$ cat src/rtl/snake_game_core.sv
// Snake game state machine: a synchronized frame clock paces moves, the core handles
// steering, collision, growth, score and LFSR-driven apple placement.
module snake_game_core #(
    parameter int STEP_FRAMES = 8
) (
    input  logic        clk,
    input  logic        rst,
    input  logic        frame_clk,
    input  logic        btn_up,
    input  logic        btn_down,
    input  logic        btn_left,
    input  logic        btn_right,
    input  logic        btn_start,
    output logic [71:0] snake,
    output logic [7:0]  apple,
    output logic [7:0]  barrier,
    output logic [3:0]  length,
    output logic [7:0]  score,
    output logic        game_over,
    output logic [1:0]  state
);

    localparam logic [1:0] S_IDLE  = 2'd0;
    localparam logic [1:0] S_RUN   = 2'd1;
    localparam logic [1:0] S_APPLE = 2'd2;
    localparam logic [1:0] S_OVER  = 2'd3;

    // Encoding chosen so that the opposite direction is d ^ 1.
    localparam logic [1:0] D_UP    = 2'd0;
    localparam logic [1:0] D_DOWN  = 2'd1;
    localparam logic [1:0] D_LEFT  = 2'd2;
    localparam logic [1:0] D_RIGHT = 2'd3;

    localparam logic [7:0] BARRIER   = 8'd77;
    localparam logic [7:0] APPLE_INI = 8'd33;
    localparam logic [7:0] STEP_LAST = 8'(STEP_FRAMES - 1);

    logic [7:0] seg [9];
    logic       frame_s1, frame_s2, frame_s3;
    logic       frame_event;
    logic [7:0] frame_cnt;
    logic       step_q;
    logic       pending;
    logic [7:0] lfsr;
    logic [1:0] dir;
    logic [1:0] last_move;
    logic [1:0] move_ref;
    logic [1:0] req;
    logic       req_valid;
    logic       do_step;
    logic       restart;
    logic [7:0] next_head;
    logic       eating;
    logic [3:0] hit_limit;
    logic       body_hit;
    logic       collide;
    logic [3:0] new_len;
    logic [7:0] cand;
    logic       cand_clear;

    function automatic logic [7:0] init_seg(input int i);
        return (i < 3) ? 8'(55 - i) : 8'd0;
    endfunction

    function automatic logic in_field(input logic [7:0] c);
        logic [7:0] col;
        col = c % 8'd10;
        return (c >= 8'd12) && (c <= 8'd89) && (col >= 8'd2);
    endfunction

    for (genvar g = 0; g < 9; g++) begin : g_pack
        assign snake[71-8*g -: 8] = seg[g];
    end

    assign barrier     = BARRIER;
    assign game_over   = (state == S_OVER);
    assign frame_event = frame_s2 & ~frame_s3;
    assign do_step     = (state == S_RUN) && (step_q || pending);
    assign restart     = (state == S_OVER) && btn_start;
    assign move_ref    = do_step ? dir : last_move;

    always_ff @(posedge clk or negedge rst) begin
        if (!rst) begin
            frame_s1  <= 1'b0;
            frame_s2  <= 1'b0;
            frame_s3  <= 1'b0;
            frame_cnt <= 8'd0;
            step_q    <= 1'b0;
        end else begin
            frame_s1 <= frame_clk;
            frame_s2 <= frame_s1;
            frame_s3 <= frame_s2;
            step_q   <= 1'b0;
            if (state != S_RUN) begin
                frame_cnt <= 8'd0;
            end else if (frame_event) begin
                if (frame_cnt == STEP_LAST) begin
                    frame_cnt <= 8'd0;
                    step_q    <= 1'b1;
                end else begin
                    frame_cnt <= frame_cnt + 8'd1;
                end
            end
        end
    end

    always_ff @(posedge clk or negedge rst) begin
        if (!rst) lfsr <= 8'hA5;
        else      lfsr <= {lfsr[6:0], lfsr[7] ^ lfsr[5] ^ lfsr[4] ^ lfsr[3]};
    end

    always_comb begin
        req_valid = 1'b1;
        req       = D_RIGHT;
        if (btn_up)         req = D_UP;
        else if (btn_down)  req = D_DOWN;
        else if (btn_left)  req = D_LEFT;
        else if (btn_right) req = D_RIGHT;
        else                req_valid = 1'b0;
    end

    // A reversal is judged against the move that actually happened, not the pending one.
    always_ff @(posedge clk or negedge rst) begin
        if (!rst)                                        dir <= D_RIGHT;
        else if (restart)                                dir <= D_RIGHT;
        else if (req_valid && (req != (move_ref ^ 2'b01))) dir <= req;
    end

    always_comb begin
        case (dir)
            D_UP:    next_head = seg[0] - 8'd10;
            D_DOWN:  next_head = seg[0] + 8'd10;
            D_LEFT:  next_head = seg[0] - 8'd1;
            default: next_head = seg[0] + 8'd1;
        endcase
        eating    = (apple != 8'd0) && (next_head == apple);
        // The tail vacates its cell on a plain move, but stays put when growing.
        hit_limit = eating ? (length - 4'd1) : (length - 4'd2);
        body_hit  = 1'b0;
        for (int i = 1; i < 9; i++) begin
            if ((4'(i) <= hit_limit) && (seg[i] == next_head)) body_hit = 1'b1;
        end
        collide = !in_field(next_head) || (next_head == BARRIER) || body_hit;
        new_len = (eating && (length != 4'd9)) ? (length + 4'd1) : length;
    end

    always_comb begin
        cand = 8'd10 * ({5'd0, lfsr[2:0]} + 8'd1) + {5'd0, lfsr[5:3]} + 8'd2;
        cand_clear = (cand != BARRIER);
        for (int i = 0; i < 9; i++) begin
            if ((4'(i) < length) && (seg[i] == cand)) cand_clear = 1'b0;
        end
    end

    always_ff @(posedge clk or negedge rst) begin
        if (!rst) begin
            state     <= S_IDLE;
            length    <= 4'd3;
            apple     <= APPLE_INI;
            score     <= 8'd0;
            pending   <= 1'b0;
            last_move <= D_RIGHT;
            for (int i = 0; i < 9; i++) seg[i] <= init_seg(i);
        end else begin
            case (state)
                S_IDLE: begin
                    if (btn_start) state <= S_RUN;
                end
                S_RUN: begin
                    if (do_step) begin
                        pending <= 1'b0;
                        if (collide) begin
                            state <= S_OVER;
                        end else begin
                            last_move <= dir;
                            seg[0]    <= next_head;
                            for (int i = 1; i < 9; i++) begin
                                seg[i] <= (4'(i) < new_len) ? seg[i-1] : 8'd0;
                            end
                            length <= new_len;
                            if (eating) begin
                                if (score != 8'hFF) score <= score + 8'd1;
                                apple <= 8'd0;
                                state <= S_APPLE;
                            end
                        end
                    end
                end
                S_APPLE: begin
                    if (step_q) pending <= 1'b1;
                    if (cand_clear) begin
                        apple <= cand;
                        state <= S_RUN;
                    end
                end
                default: begin
                    if (btn_start) begin
                        state     <= S_IDLE;
                        length    <= 4'd3;
                        apple     <= APPLE_INI;
                        score     <= 8'd0;
                        pending   <= 1'b0;
                        last_move <= D_RIGHT;
                        for (int i = 0; i < 9; i++) seg[i] <= init_seg(i);
                    end
                end
            endcase
        end
    end

endmodule

$ cat config.mk
export PLATFORM = ihp-sg13g2
export DESIGN_NAME = snake_game_core
export DESIGN_NICKNAME = d
export VERILOG_FILES = /design/src/rtl/snake_game_core.sv
export SDC_FILE = /design/constraint.sdc
export NUM_CORES = 1
export LEC_CHECK = 0
export BUFFER_PORTS_ARGS = -buffer_cell sg13g2_buf_2
export CAP_MARGIN = 20
export CORE_ASPECT_RATIO = 1.75
export CORE_MARGIN = 20
export CORE_UTILIZATION = 35
export CTS_CLUSTER_DIAMETER = 60
export DETAILED_ROUTE_END_ITERATION = 10
export PLACE_DENSITY = 0.49
export SLEW_MARGIN = 20
export SYNTH_ARGS = -nofsm -noshare
export SYNTH_HDL_FRONTEND = slang
export SYNTH_SLANG_ARGS = --single-unit
$ cat constraint.sdc
create_clock -name clk -period 3.6 [get_ports clk]
set_input_delay 0.18 -clock clk [delete_from_list [all_inputs] [get_ports clk]]
set_output_delay 0.18 -clock clk [all_outputs]
set_load 0.01 [all_outputs]
### After elaboration in Yosys (flattened, before gate mapping)

Index checks and enable logic that the tools add are counted.
Widths: inputs -> output; s select.

| cells by class | value |
|---|---|
| add/subtract/negate cells | 12 |
| $mul | 1 |
| divide/modulo/power cells | 1 |
| $lt $le $gt $ge | 28 |
| eq/ne operators | 38 |
| multiplexer cells | 79 |
| bitwise logic cells | 8 |
| reduce and logical (&&, ||, !) cells | 41 |

Operators by type and width:

| operator | count |
|---|---|
| $mux 72 | 3 |
| $mux 8 | 21 |
| $eq 8x8->1 | 18 |
| $pmux 72 s2 | 1 |
| $pmux 8 s3 | 2 |
| $lt 3x4->1 const A | 8 |
| $mux 1 | 28 |
| $mux 2 | 14 |
| $add 8x1->8 const B | 3 |
| $logic_and 1x1->1 | 24 |
| $mux 4 | 5 |
| $le 3x4->1 const A | 4 |
| $lt 2x4->1 const A | 4 |
| $pmux 8 s2 | 1 |
| $lt 1x4->1 const A | 3 |
| $ne 2x2->1 const B | 6 |
| $reduce_and 6->1 | 2 |
| $add 8x2->8 const B | 1 |
| $add 8x3->8 | 1 |
| $add 8x4->8 const B | 1 |
| $eq 8x3->1 const B | 1 |
| $eq 8x7->1 const B | 1 |
| $ge 8x2->1 const B | 1 |
| $ge 8x4->1 const B | 1 |
| other kinds (37) | 54 |

| word-level totals | value |
|---|---|
| register bits | 119 |
| input bits | 8 |
| word-level logic and storage cells | 230 |

### Longest topological paths before layout

Gate-level depths: netlist (run 1).

| depth | value |
|---|---|
| depth in word-level cells | 19 |
| gate-level depth with buffers | 21 |

### Least setup slack after synthesis (run 1)

No wires, ideal clock.

| path | value |
|---|---|
| path kind | reg-to-reg |
| start | reg dir[1] |
| end | reg seg, in the netlist snake[33] |
| setup time | 127 ps |
| arrival | 2427 ps |
| slack | 1046 ps |
| stages on the path, launching flop included | 18 |
| path buffers | 5 |
| cells stage by stage | dfrbpq_1 -> buf_16 -> nor2b_2 -> a221oi_1 -> a221oi_1 -> nor3_2 -> buf_8 -> xnor2_1 -> nor3_2 -> and3_1 -> buf_8 -> mux2_1 -> a221oi_1 -> and3_2 -> buf_8 -> nand4_1 -> buf_4 -> o21ai_1 |

| on the way | value |
|---|---|
| longest elaborated chain between the ends | 18 |
| elaborated cells between the ends (all ways) | 58 |
| those cells by class | 1 x div; 12 x order compare; 13 x eq/ne; 15 x mux; 17 x reduce/logical |

Ends and longest elaborated chain:

| element | line | RTL |
|---|---|---|
| from (decl) | 45 | `logic [1:0] dir;` |
| from (signal assigned) | 126 | `else if (req_valid && (req != (move_ref ^ 2'b01))) dir <= req;` |
| $eq 2x2->1 (tied with other cells) | 130 | `case (dir)` |
| $pmux 8 s3 (*) | 130 |  |
| branches (longest 16 deep; another with $mod 8x4->8) | - |  |
| to (signal, indexed assignment) | 178 | `seg[i] <= (4'(i) < new_len) ? seg[i-1] : 8'd0;` |
| to (decl) | 38 | `logic [7:0] seg [9];` |

Every way passes the cells marked *. The select of a mux whose other input is x is not followed.
A chain may end at the register's enable or synchronous reset.

### Worst setup path after layout (run 1)

| path | value |
|---|---|
| start | reg seg, in the netlist snake[64] |
| end | reg seg, in the netlist snake[46] |

| on the way | value |
|---|---|
| longest elaborated chain between the ends | 18 |
| elaborated cells between the ends (all ways) | 59 |
| those cells by class | 4 x add/sub; 1 x div; 12 x order compare; 11 x eq/ne; 15 x mux; 16 x reduce/logical |

Ends and longest elaborated chain:

| element | line | RTL |
|---|---|---|
| $add 8x1->8 (tied with other cells) | 134 | `default: next_head = seg[0] + 8'd1;` |
| $pmux 8 s3 (*) | 130 |  |
| branches (longest 16 deep; another with $mod 8x4->8) | - |  |

Marks and branches as above.

==> flow_summary.json, run 1 <==
{
  "die_y_microns": 327,
  "crit_type": "reg -> reg",
  "start_util_pct": 35.5,
  "antenna_found_initial": 0,
  "max_slew_margin_pct": 74.9,
  "cp.required_ns": 3.76,
  "finalHoldViolCount": 0,
  "placeableCoreArea_sq_um": 46300,
  "p_per_area_nw_per_um2": 500,
  "ys_seq_area_share_pct": 35.2,
  "dieArea_sq_um": 66600,
  "grt_max_degree": 17,
  "critPathMaxFanout": 8,
  "grt.total_usage_pct": 9.54,
  "rsz0062_at_grt": "false",
  "placedCellCount": 1291,
  "grt_first_pass_wirelength_microns": 69300,
  "first_pass_iters": 5,
  "grt_overflow_total": 0,
  "final_cell_count_no_fill": 1354,
  "cts_root_buffer": "buf_16",
  "yosysWarningCount": 1,
  "clk_pin_slew_ns": 0.02,
  "routed_wl_microns": 48400,
  "fp.dieW_microns": 204,
  "dpl-instance-area_sq_um": 17200,
  "synth.largest_area_cell": "dfrbpq_1",
  "finClkSkew_ns": 0.00781,
  "use_metal3_pct": 13.2,
  "drv_cap": 0,
  "crit_family": "buffers and inverters",
  "grt_use_metal2_pct": 25.8,
  "numCtsBuffers": 49,
  "areaGrowthSynthToFinish_pct": 18.7,
  "setup_viol_count_final": 0,
  "fin_setup_tns_ns": 0,
  "cp_num_buf_inv": 7,
  "cp-start-kind": "flip-flop",
  "r2r_setup_slack_ns": 0.31,
  "worst_pin_slew_ns": 0.628,
  "max_freq_mhz": 304,
  "grt_pass1_vias": 8742,
  "slowest_delay_ns": 0.29,
  "ys_ff_latch": 118,
  "setup.worst_path.start": "snake[64]",
  "final_nets": 1354,
  "max-vdd-ir-drop_uv": 10100,
  "fanout_violations": 1,
  "synth_area_sq_um": 16400,
  "grt-busiest-layer": "Metal2",
  "ys_top_cells_by_count": "xnor2_1 (132), dfrbpq_1 (118), o21ai_1 (110)",
  "ant_nets": 0,
  "pin_count": 111,
  "crit_top_cell": "buf_2",
  "cts_sinks": 118,
  "clockBufferDepth": 3,
  "status": "finished with violations",
  "numPortBuffers": 101,
  "period_minus_slack_ns": 3.29,
  "synth.most_common_cell": "xnor2_1",
  "tritoncts": "built",
  "hold_class": "in -> reg",
  "slew_viol_final": 0,
  "post-route-cell-area_sq_um": 19500,
  "syn_inst": 1170,
  "hpwlAfterDp_microns": 38400,
  "synthTopCellsByArea": "dfrbpq_1 (35%), xnor2_1 (12%), o21ai_1 (6.1%)",
  "routabilityCongestion": 0.511,
  "regToRegStartpoint": "snake[64]",
  "slowest_stage": "dfrbpq_1",
  "end_kind": "flip-flop",
  "avgViaCountPerCell": 6.78,
  "syn_avg_cell_area_sq_um": 14.0,
  "leakagePower_uw": 1.79,
  "drc": 0,
  "cp_cell_sequence": "buf_1, nand2b_1, a22oi_1, xnor2_1, buf_2, buf_2, xor2_1, nand2_1, nor4_1, nand4_1, o21ai_1, a21o_1, a221oi_1, nand3_1, buf_8, buf_8, buf_2, buf_1, nand3_1, o21ai_1",
  "htree_levels": 5,
  "ys_types": 40,
  "r2r-end": "snake[46]",
  "insertion_delay_ns": 0.29,
  "tap_cells": 0,
  "drive_gt1_share_pct": 13.3,
  "r2r.worst_path.cells": 20,
  "fill_cells": 2922,
  "holdCritStartpoint": "btn_start",
  "hold_path_depth": 3,
  "synth_top_area_share_pct": 35.2,
  "hold_end": "pending",
  "metal4_usage_pct": 0.723,
  "rows": 75,
  "wl_per_cell_microns": 35.8,
  "ys.flop_type": "dfrbpq_1",
  "crit_arrival_ns": 3.45,
  "violations": "fanout limit",
  "period_share_pct": 91.5,
  "dr_total_vias": 9184,
  "drt_iter0_drc": 647,
  "insertedDiodeCount": 0
}
-- cell usage in the layout, fill, tap and decap left out, types with 2 or more instances in the layout --
| cell | count |
|---|---|
| nand3b_1 | 5 |
| nand2b_1 | 25 |
| nand3_1 | 103 |
| or3_1 | 4 |
| or4_1 | 5 |
| mux2_1 | 13 |
| buf_1 | 119 |
| buf_8 | 4 |
| nand2_1 | 71 |
| nor3_1 | 37 |
| tiehi | 4 |
| nand4_1 | 25 |
| inv_1 | 94 |
| tielo | 5 |
| xnor2_1 | 132 |
| a21oi_1 | 51 |
| and3_1 | 5 |
| nor2_1 | 67 |
| a221oi_1 | 17 |
| nor3_2 | 2 |
| a22oi_1 | 27 |
| a21o_1 | 17 |
| nor2b_1 | 6 |
| nand2_2 | 2 |
| and2_1 | 29 |
| xor2_1 | 33 |
| buf_2 | 111 |
| nor2_2 | 3 |
| buf_16 | 49 |
| and4_1 | 11 |
| nor4_1 | 26 |
| or2_1 | 14 |
| inv_2 | 3 |
| o21ai_1 | 110 |
| dfrbpq_1 | 118 |
| a21oi_2 | 2 |
| nor2b_2 | 2 |
-- final cells by class --
type	count	area [sq um]	area share [%]
Tie cell	9	65.3	0.335
Sequential cell	118	5780	29.6
Clock buffer	49	2220	11.4
Timing Repair Buffer	235	1980	10.2
Clock inverter	10	54.4	0.279
Inverter	87	479	2.45
Multi-Input combinational cell	846	8930	45.8
-- layer usage --
layer / wire length, microns / vias to the layer above
Metal5: 41 / -
Metal4: 3290 / 5
Metal3: 19100 / 382
Metal2: 26000 / 4367
Metal1: - / 4430
-- where the power goes --
| part | total, uW | switching [uW] | internal (uW) |
|---|---|---|---|
| Sequential | 2950 | 525 | 2430 |
| Clock | 2640 | 661 | 1980 |
| Combinational | 4170 | 2430 | 1750 |
-- how the worst max path moves through the flow --
stage / to / cells after the start
global placement: last_move[0] / 20
detailed placement: snake[41] / 20
finish: snake[46] / 20
global route: snake[1] / 17
CTS: snake[46] / 20
floorplan: snake[33] / 17
-- flip-flops by register name, indices dropped and copies added, names as in the netlist --
register and flops:
apple 7, dir 2, frame_cnt 8, frame_s1 1
frame_s2 1, frame_s3 1, last_move 2, length 4
lfsr 8, pending 1, score 8, snake 72
state 2, step_q 1
-- worst register-to-register path: stages, from the launching register on --
cell      delay, ns
dfrbpq_1       0.29
buf_1          0.23
nand2b_1       0.18
a22oi_1        0.15
xnor2_1        0.19
buf_2          0.22
buf_2          0.18
xor2_1         0.13
nand2_1        0.07
nor4_1         0.21
nand4_1        0.20
o21ai_1        0.10
a21o_1         0.11
a221oi_1       0.12
nand3_1        0.15
buf_8          0.12
buf_8          0.09
buf_2          0.08
buf_1          0.17
nand3_1        0.12
o21ai_1        0.06
-- kinds of logic (layout without fill, tap and decap cells) --
| kind of cell | count (synthesis) | in the layout | share of synthesized area (%) |
|---|---|---|---|
| flops | 118 | 118 | 35.2 |
| simple gates | 444 | 444 | 24.7 |
| buf+inv | 204 | 381 | 10.4 |
| other cells | 2 | 9 | 0.0883 |
| compound gates | 224 | 224 | 13.7 |
| xor+xnor | 165 | 165 | 14.6 |
| mux | 13 | 13 | 1.44 |
-- what timing repair did --
action,CTS,global route
hold buffers,1,0
endpoints found under the hold margin,1,0
endpoints found under the setup margin,0,48
resized for setup,0,2
setup buffers,0,3
-- through the flow --
stage | util, % | worst slack [ns] | total power [uW] | hold WS [ns]
3_5_place_dp | 37.2 | 0.162 | 7100 | 0.184
3_3_place_gp | 37.1 | 0.202 | 7100 | 0.189
6_report | 42.2 | 0.307 | 9760 | 0.145
4_1_cts | 42.1 | 0.169 | 9760 | 0.0702
2_1_floorplan | - | 1.05 | 5820 | 0.184
5_1_grt | 42.2 | 0.0109 | 10300 | 0.114
Note: power is estimated with default switching activity, not from simulation.
==> inputs of run 2 (changes only) <==
PLACE_DENSITY = 0.53   (was 0.49)
==> run 2 against run 1 <==
Effect of this change:
- the run still ends with fanout limit unresolved
- wire length about the same
- clock skew is 0.0067 ns higher
- largest power group unchanged
- final area is 0.16% lower
- core utilization is 0.067 points lower
- total power rose by 0.80%
- cell count shrank 0.22%
- critical endpoint is now snake[58]
- sequential power is essentially flat
- register-to-register slack got worse by 0.02 ns
==> flow_summary.json, run 2 (synthesis results as in run 1) <==
{
  "clockBufferDepth": 3,
  "grt_pass1_vias": 8972,
  "rows": 75,
  "crit_type": "reg -> reg",
  "status": "finished with violations",
  "routabilityCongestion": 0.520,
  "fp.dieW_microns": 204,
  "drive_gt1_share_pct": 13.5,
  "setup_viol_count_final": 0,
  "metal4_usage_pct": 0.880,
  "grt_use_metal2_pct": 26.4,
  "tritoncts": "built",
  "period_minus_slack_ns": 3.31,
  "numCtsBuffers": 49,
  "rsz0062_at_grt": "true",
  "crit_arrival_ns": 3.49,
  "cts_root_buffer": "buf_16",
  "insertedDiodeCount": 0,
  "dieArea_sq_um": 66600,
  "critPathMaxFanout": 8,
  "die_y_microns": 327,
  "final_nets": 1351,
  "hold_ws_ns": 0.129,
  "hold_class": "in -> reg",
  "antenna_found_initial": 0,
  "wl_per_cell_microns": 35.8,
  "period_share_pct": 92.0,
  "fanout_violations": 1,
  "final_common_cell": "xnor2_1",
  "routed_wl_microns": 48400,
  "drc": 0,
  "drt_iter0_drc": 645,
  "finalHoldViolCount": 0,
  "hpwlAfterDp_microns": 38500,
  "final_cell_mix": "xnor2_1 (132), dfrbpq_1 (118), buf_1 (115)",
  "slew_viol_final": 0,
  "tap_cells": 0,
  "clk_pin_slew_ns": 0.02,
  "cp-start-kind": "flip-flop",
  "cp.required_ns": 3.78,
  "insertion_delay_ns": 0.30,
  "leakagePower_uw": 1.78,
  "drv_cap": 0,
  "ant_nets": 0,
  "htree_levels": 5,
  "avgViaCountPerCell": 6.84,
  "dr_total_vias": 9247,
  "finClkSkew_ns": 0.0145,
  "grt_first_pass_wirelength_microns": 70900,
  "start_util_pct": 35.5,
  "fin_setup_tns_ns": 0,
  "grt_max_degree": 17,
  "p_per_area_nw_per_um2": 505,
  "max_freq_mhz": 302,
  "max_slew_margin_pct": 74.0,
  "max-vdd-ir-drop_uv": 18400,
  "violations": "fanout limit",
  "areaGrowthSynthToFinish_pct": 18.6,
  "pin_count": 111,
  "worst_pin_slew_ns": 0.653,
  "end_kind": "flip-flop",
  "cts_sinks": 118,
  "grt.total_usage_pct": 9.73,
  "numPortBuffers": 101,
  "first_pass_iters": 5,
  "grt-busiest-layer": "Metal2",
  "use_metal3_pct": 13.3,
  "grt_overflow_total": 0,
  "largest_reg_flops": 72,
  "utilization_pct": 42.1,
  "placeableCoreArea_sq_um": 46300
}
run 2: worst max-delay path: stages (launching register included):
cell	delay, ns
dfrbpq_1	0.24
buf_1	0.22
inv_1	0.23
nor4_1	0.32
nor3_2	0.11
xnor2_1	0.24
nor3_2	0.24
and3_1	0.30
mux2_1	0.20
a221oi_1	0.24
and3_2	0.27
buf_1	0.19
buf_1	0.20
o21ai_1	0.13
nand2_1	0.06
run 2: final timing paths:
check                           from      endpoint  slack, ns  cells past startpoint
min reg2reg                 frame_s1      frame_s2       0.19                      0
max reg2reg                   dir[1]     snake[58]       0.29                     14
min                        btn_start       pending       0.13                      3
max in group asynchronous        rst     snake[21]       2.55                      4
min in group asynchronous        rst  frame_cnt[0]       0.18                      1
max                           dir[1]     snake[58]       0.29                     14
run 2: metrics by stage:
stage	instances	cell area [sq um]	setup WS (ns)	total power [uW]
3_3_place_gp	1289	17200	0.245	7130
6_report	1351	19500	0.289	9840
3_5_place_dp	1289	17200	0.280	7160
2_1_floorplan	1177	16500	1.05	5820
4_1_cts	1349	19500	0.222	9820
5_1_grt	1351	19500	-0.0277	10400
run 2: cell type report:
type | instances | area (sq um)
Timing Repair Buffer | 232 | 1950
Clock buffer | 49 | 2220
Clock inverter | 10 | 54.4
Multi-Input combinational cell | 846 | 8940
Tie cell | 9 | 65.3
Fill cell | 2947 | 26800
Sequential cell | 118 | 5780
Inverter | 87 | 479
run 2: report_power, final:
part | switching, uW | internal (uW)
registers | 516 | 2430
clock network | 651 | 1980
logic | 2470 | 1800
total | 3640 | 6200
run 2: what timing repair did:
item / in CTS / in global routing
setup buffers: 0 / 2
hold buffers: 1 / 0
endpoints found under the setup margin: 0 / 50
gates resized for setup: 0 / 5
hold endpoints to repair: 1 / 0
run 2: per-layer routing:
layer | wire length (microns) | vias up | share of wire (%)
Metal5 | 14 | - | 0.029
Metal1 | - | 4421 | -
Metal4 | 4120 | 4 | 8.5
Metal2 | 25600 | 4392 | 53
Metal3 | 18700 | 430 | 39
==> inputs of run 3 (changes only) <==
==> constraint.sdc (replaced) <==
create_clock -name clk -period 3.6 [get_ports clk]
set_input_delay 0.36 -clock clk [delete_from_list [all_inputs] [get_ports clk]]
set_output_delay 0.36 -clock clk [all_outputs]
set_load 0.01 [all_outputs]
==> run 3 against run 2 <==
Effect of this change:
- the run still ends with fanout limit unresolved
- non-clock buffer count rose by 4
- clock-buffer cell count is the same
- clock power about the same
- total power up 0.56%
- critical path type unchanged
- largest cell class unchanged
==> flow_summary.json, run 3 (synthesis results as in run 1) <==
{
  "cp.required_ns": 3.77,
  "clockBufferDepth": 3,
  "placeableCoreArea_sq_um": 46300,
  "hold_ws_ns": 0.163,
  "crit_family": "compound AO/OA/AOI/OAI gates",
  "fin_setup_tns_ns": 0,
  "seq_area_sq_um": 5780,
  "first_pass_iters": 4,
  "hpwlAfterDp_microns": 38700,
  "insertion_delay_ns": 0.30,
  "violations": "fanout limit",
  "post-route-cell-area_sq_um": 19500,
  "grt_overflow_total": 0,
  "die_y_microns": 327,
  "antenna_found_initial": 0,
  "dpl-instance-area_sq_um": 17200,
  "routed_wl_microns": 48700,
  "metal3WireLength_microns": 18700,
  "wirelength_metal2_microns": 25800,
  "rows": 75,
  "crit_arrival_ns": 3.53,
  "total_power_uw": 9900,
  "finClkSkew_ns": 0.0138,
  "ant_nets": 0,
  "rsz0062_at_grt": "false",
  "max_freq_mhz": 298,
  "drt_iter0_drc": 859,
  "max_slew_margin_pct": 74.8,
  "final_nets": 1355,
  "period_share_pct": 93.2,
  "final_common_cell": "xnor2_1",
  "tritoncts": "built",
  "max-vdd-ir-drop_uv": 13500,
  "cp_num_cells": 19,
  "cp_num_buf_inv": 6,
  "dr_total_vias": 9277,
  "insertedDiodeCount": 0,
  "fill_cells": 2910,
  "wl_metal4_microns": 4090,
  "finalHoldViolCount": 0,
  "grt_max_degree": 17,
  "routabilityCongestion": 0.514,
  "p_per_area_nw_per_um2": 507,
  "grt_first_pass_wirelength_microns": 70800,
  "drive_gt1_share_pct": 13.7,
  "avgViaCountPerCell": 6.85,
  "grt.total_usage_pct": 9.68,
  "r2r.worst_path.cells": 19,
  "htree_levels": 5,
  "slowest_delay_ns": 0.28,
  "areaGrowthSynthToFinish_pct": 18.8,
  "start_util_pct": 35.5,
  "slowest_stage": "and3_2",
  "multi_input_area_sq_um": 8940,
  "numPortBuffers": 101,
  "critPathMaxFanout": 7,
  "end_kind": "flip-flop",
  "worst_pin_slew_ns": 0.633,
  "final_cell_mix": "xnor2_1 (132), dfrbpq_1 (118), buf_1 (118)",
  "wl_per_cell_microns": 36.0,
  "pin_count": 111,
  "period_minus_slack_ns": 3.35,
  "leakagePower_uw": 1.79,
  "clk_pin_slew_ns": 0.02,
  "dieArea_sq_um": 66600,
  "fp.dieW_microns": 204,
  "cts_sinks": 118,
  "setup_viol_count_final": 0,
  "fanout_violations": 1,
  "slew_viol_final": 0,
  "cp_cell_sequence": "buf_2, buf_1, nand2b_1, o21ai_1, a221oi_1, xnor2_1, xnor2_1, a221oi_1, buf_2, buf_1, a21oi_2, nor2_1, a21o_1, a221oi_1, and3_2, buf_1, buf_1, o21ai_1, nand2_1",
  "grt_pass1_vias": 8903,
  "cts_root_buffer": "buf_16",
  "drc": 0,
  "hold_path_depth": 1,
  "hold_class": "in -> reg",
  "cp-start-kind": "flip-flop",
  "numCtsBuffers": 49,
  "status": "finished with violations",
  "crit_top_cell": "buf_1",
  "crit_type": "reg -> reg",
  "largest_reg_flops": 72,
  "drv_cap": 0,
  "tap_cells": 0,
  "hold_buffers": 0
}
[run 3: per-stage QoR]
stage               utilization, %  std cells  setup WS, ns
global route                  42.2       1355       0.00174
floorplan                        -       1177          1.05
finish                        42.2       1355         0.245
detailed placement            37.1       1289         0.243
global placement              37.1       1289         0.266
CTS                           42.0       1348         0.167
[run 3: timing repair]
| item | 4_1_cts | 5_1_grt |
|---|---|---|
| resized for setup | 0 | 6 |
| setup buffers | 0 | 7 |
| hold endpoints to repair | 0 | 0 |
| setup endpoints to repair | 0 | 59 |
[run 3: worst paths after layout]
check                          start  slack (ns)           end
max in group asynchronous        rst        2.45     snake[26]
min reg2reg                 frame_s1        0.19      frame_s2
max reg2reg                snake[65]        0.25     snake[58]
max                        snake[65]        0.25     snake[58]
min in group asynchronous        rst        0.36  frame_cnt[1]
min                        frame_clk        0.16      frame_s1
[run 3: metal layers]
metal   global-route usage [%]  vias up  part of all wire (%)
Metal5                       0        -                  0.17
Metal4                   0.736       10                   8.4
Metal3                    13.0      460                    38
Metal2                    26.6     4385                    53
Metal1                       -     4422                     -
[run 3: final cells by class]
type / count / area share (%)
inverter: 87 / 2.46
sequential: 118 / 29.6
clock inverter: 10 / 0.279
tie: 9 / 0.334
multi-input combinational: 846 / 45.8
clock buffer: 49 / 11.4
timing repair buffer: 236 / 10.2
[run 3: power breakdown]
group / internal, uW / switching (uW) / total [uW]
clock: 1980 / 655 / 2630
sequential: 2430 / 523 / 2950
combinational: 1820 / 2500 / 4320
total: 6220 / 3670 / 9900
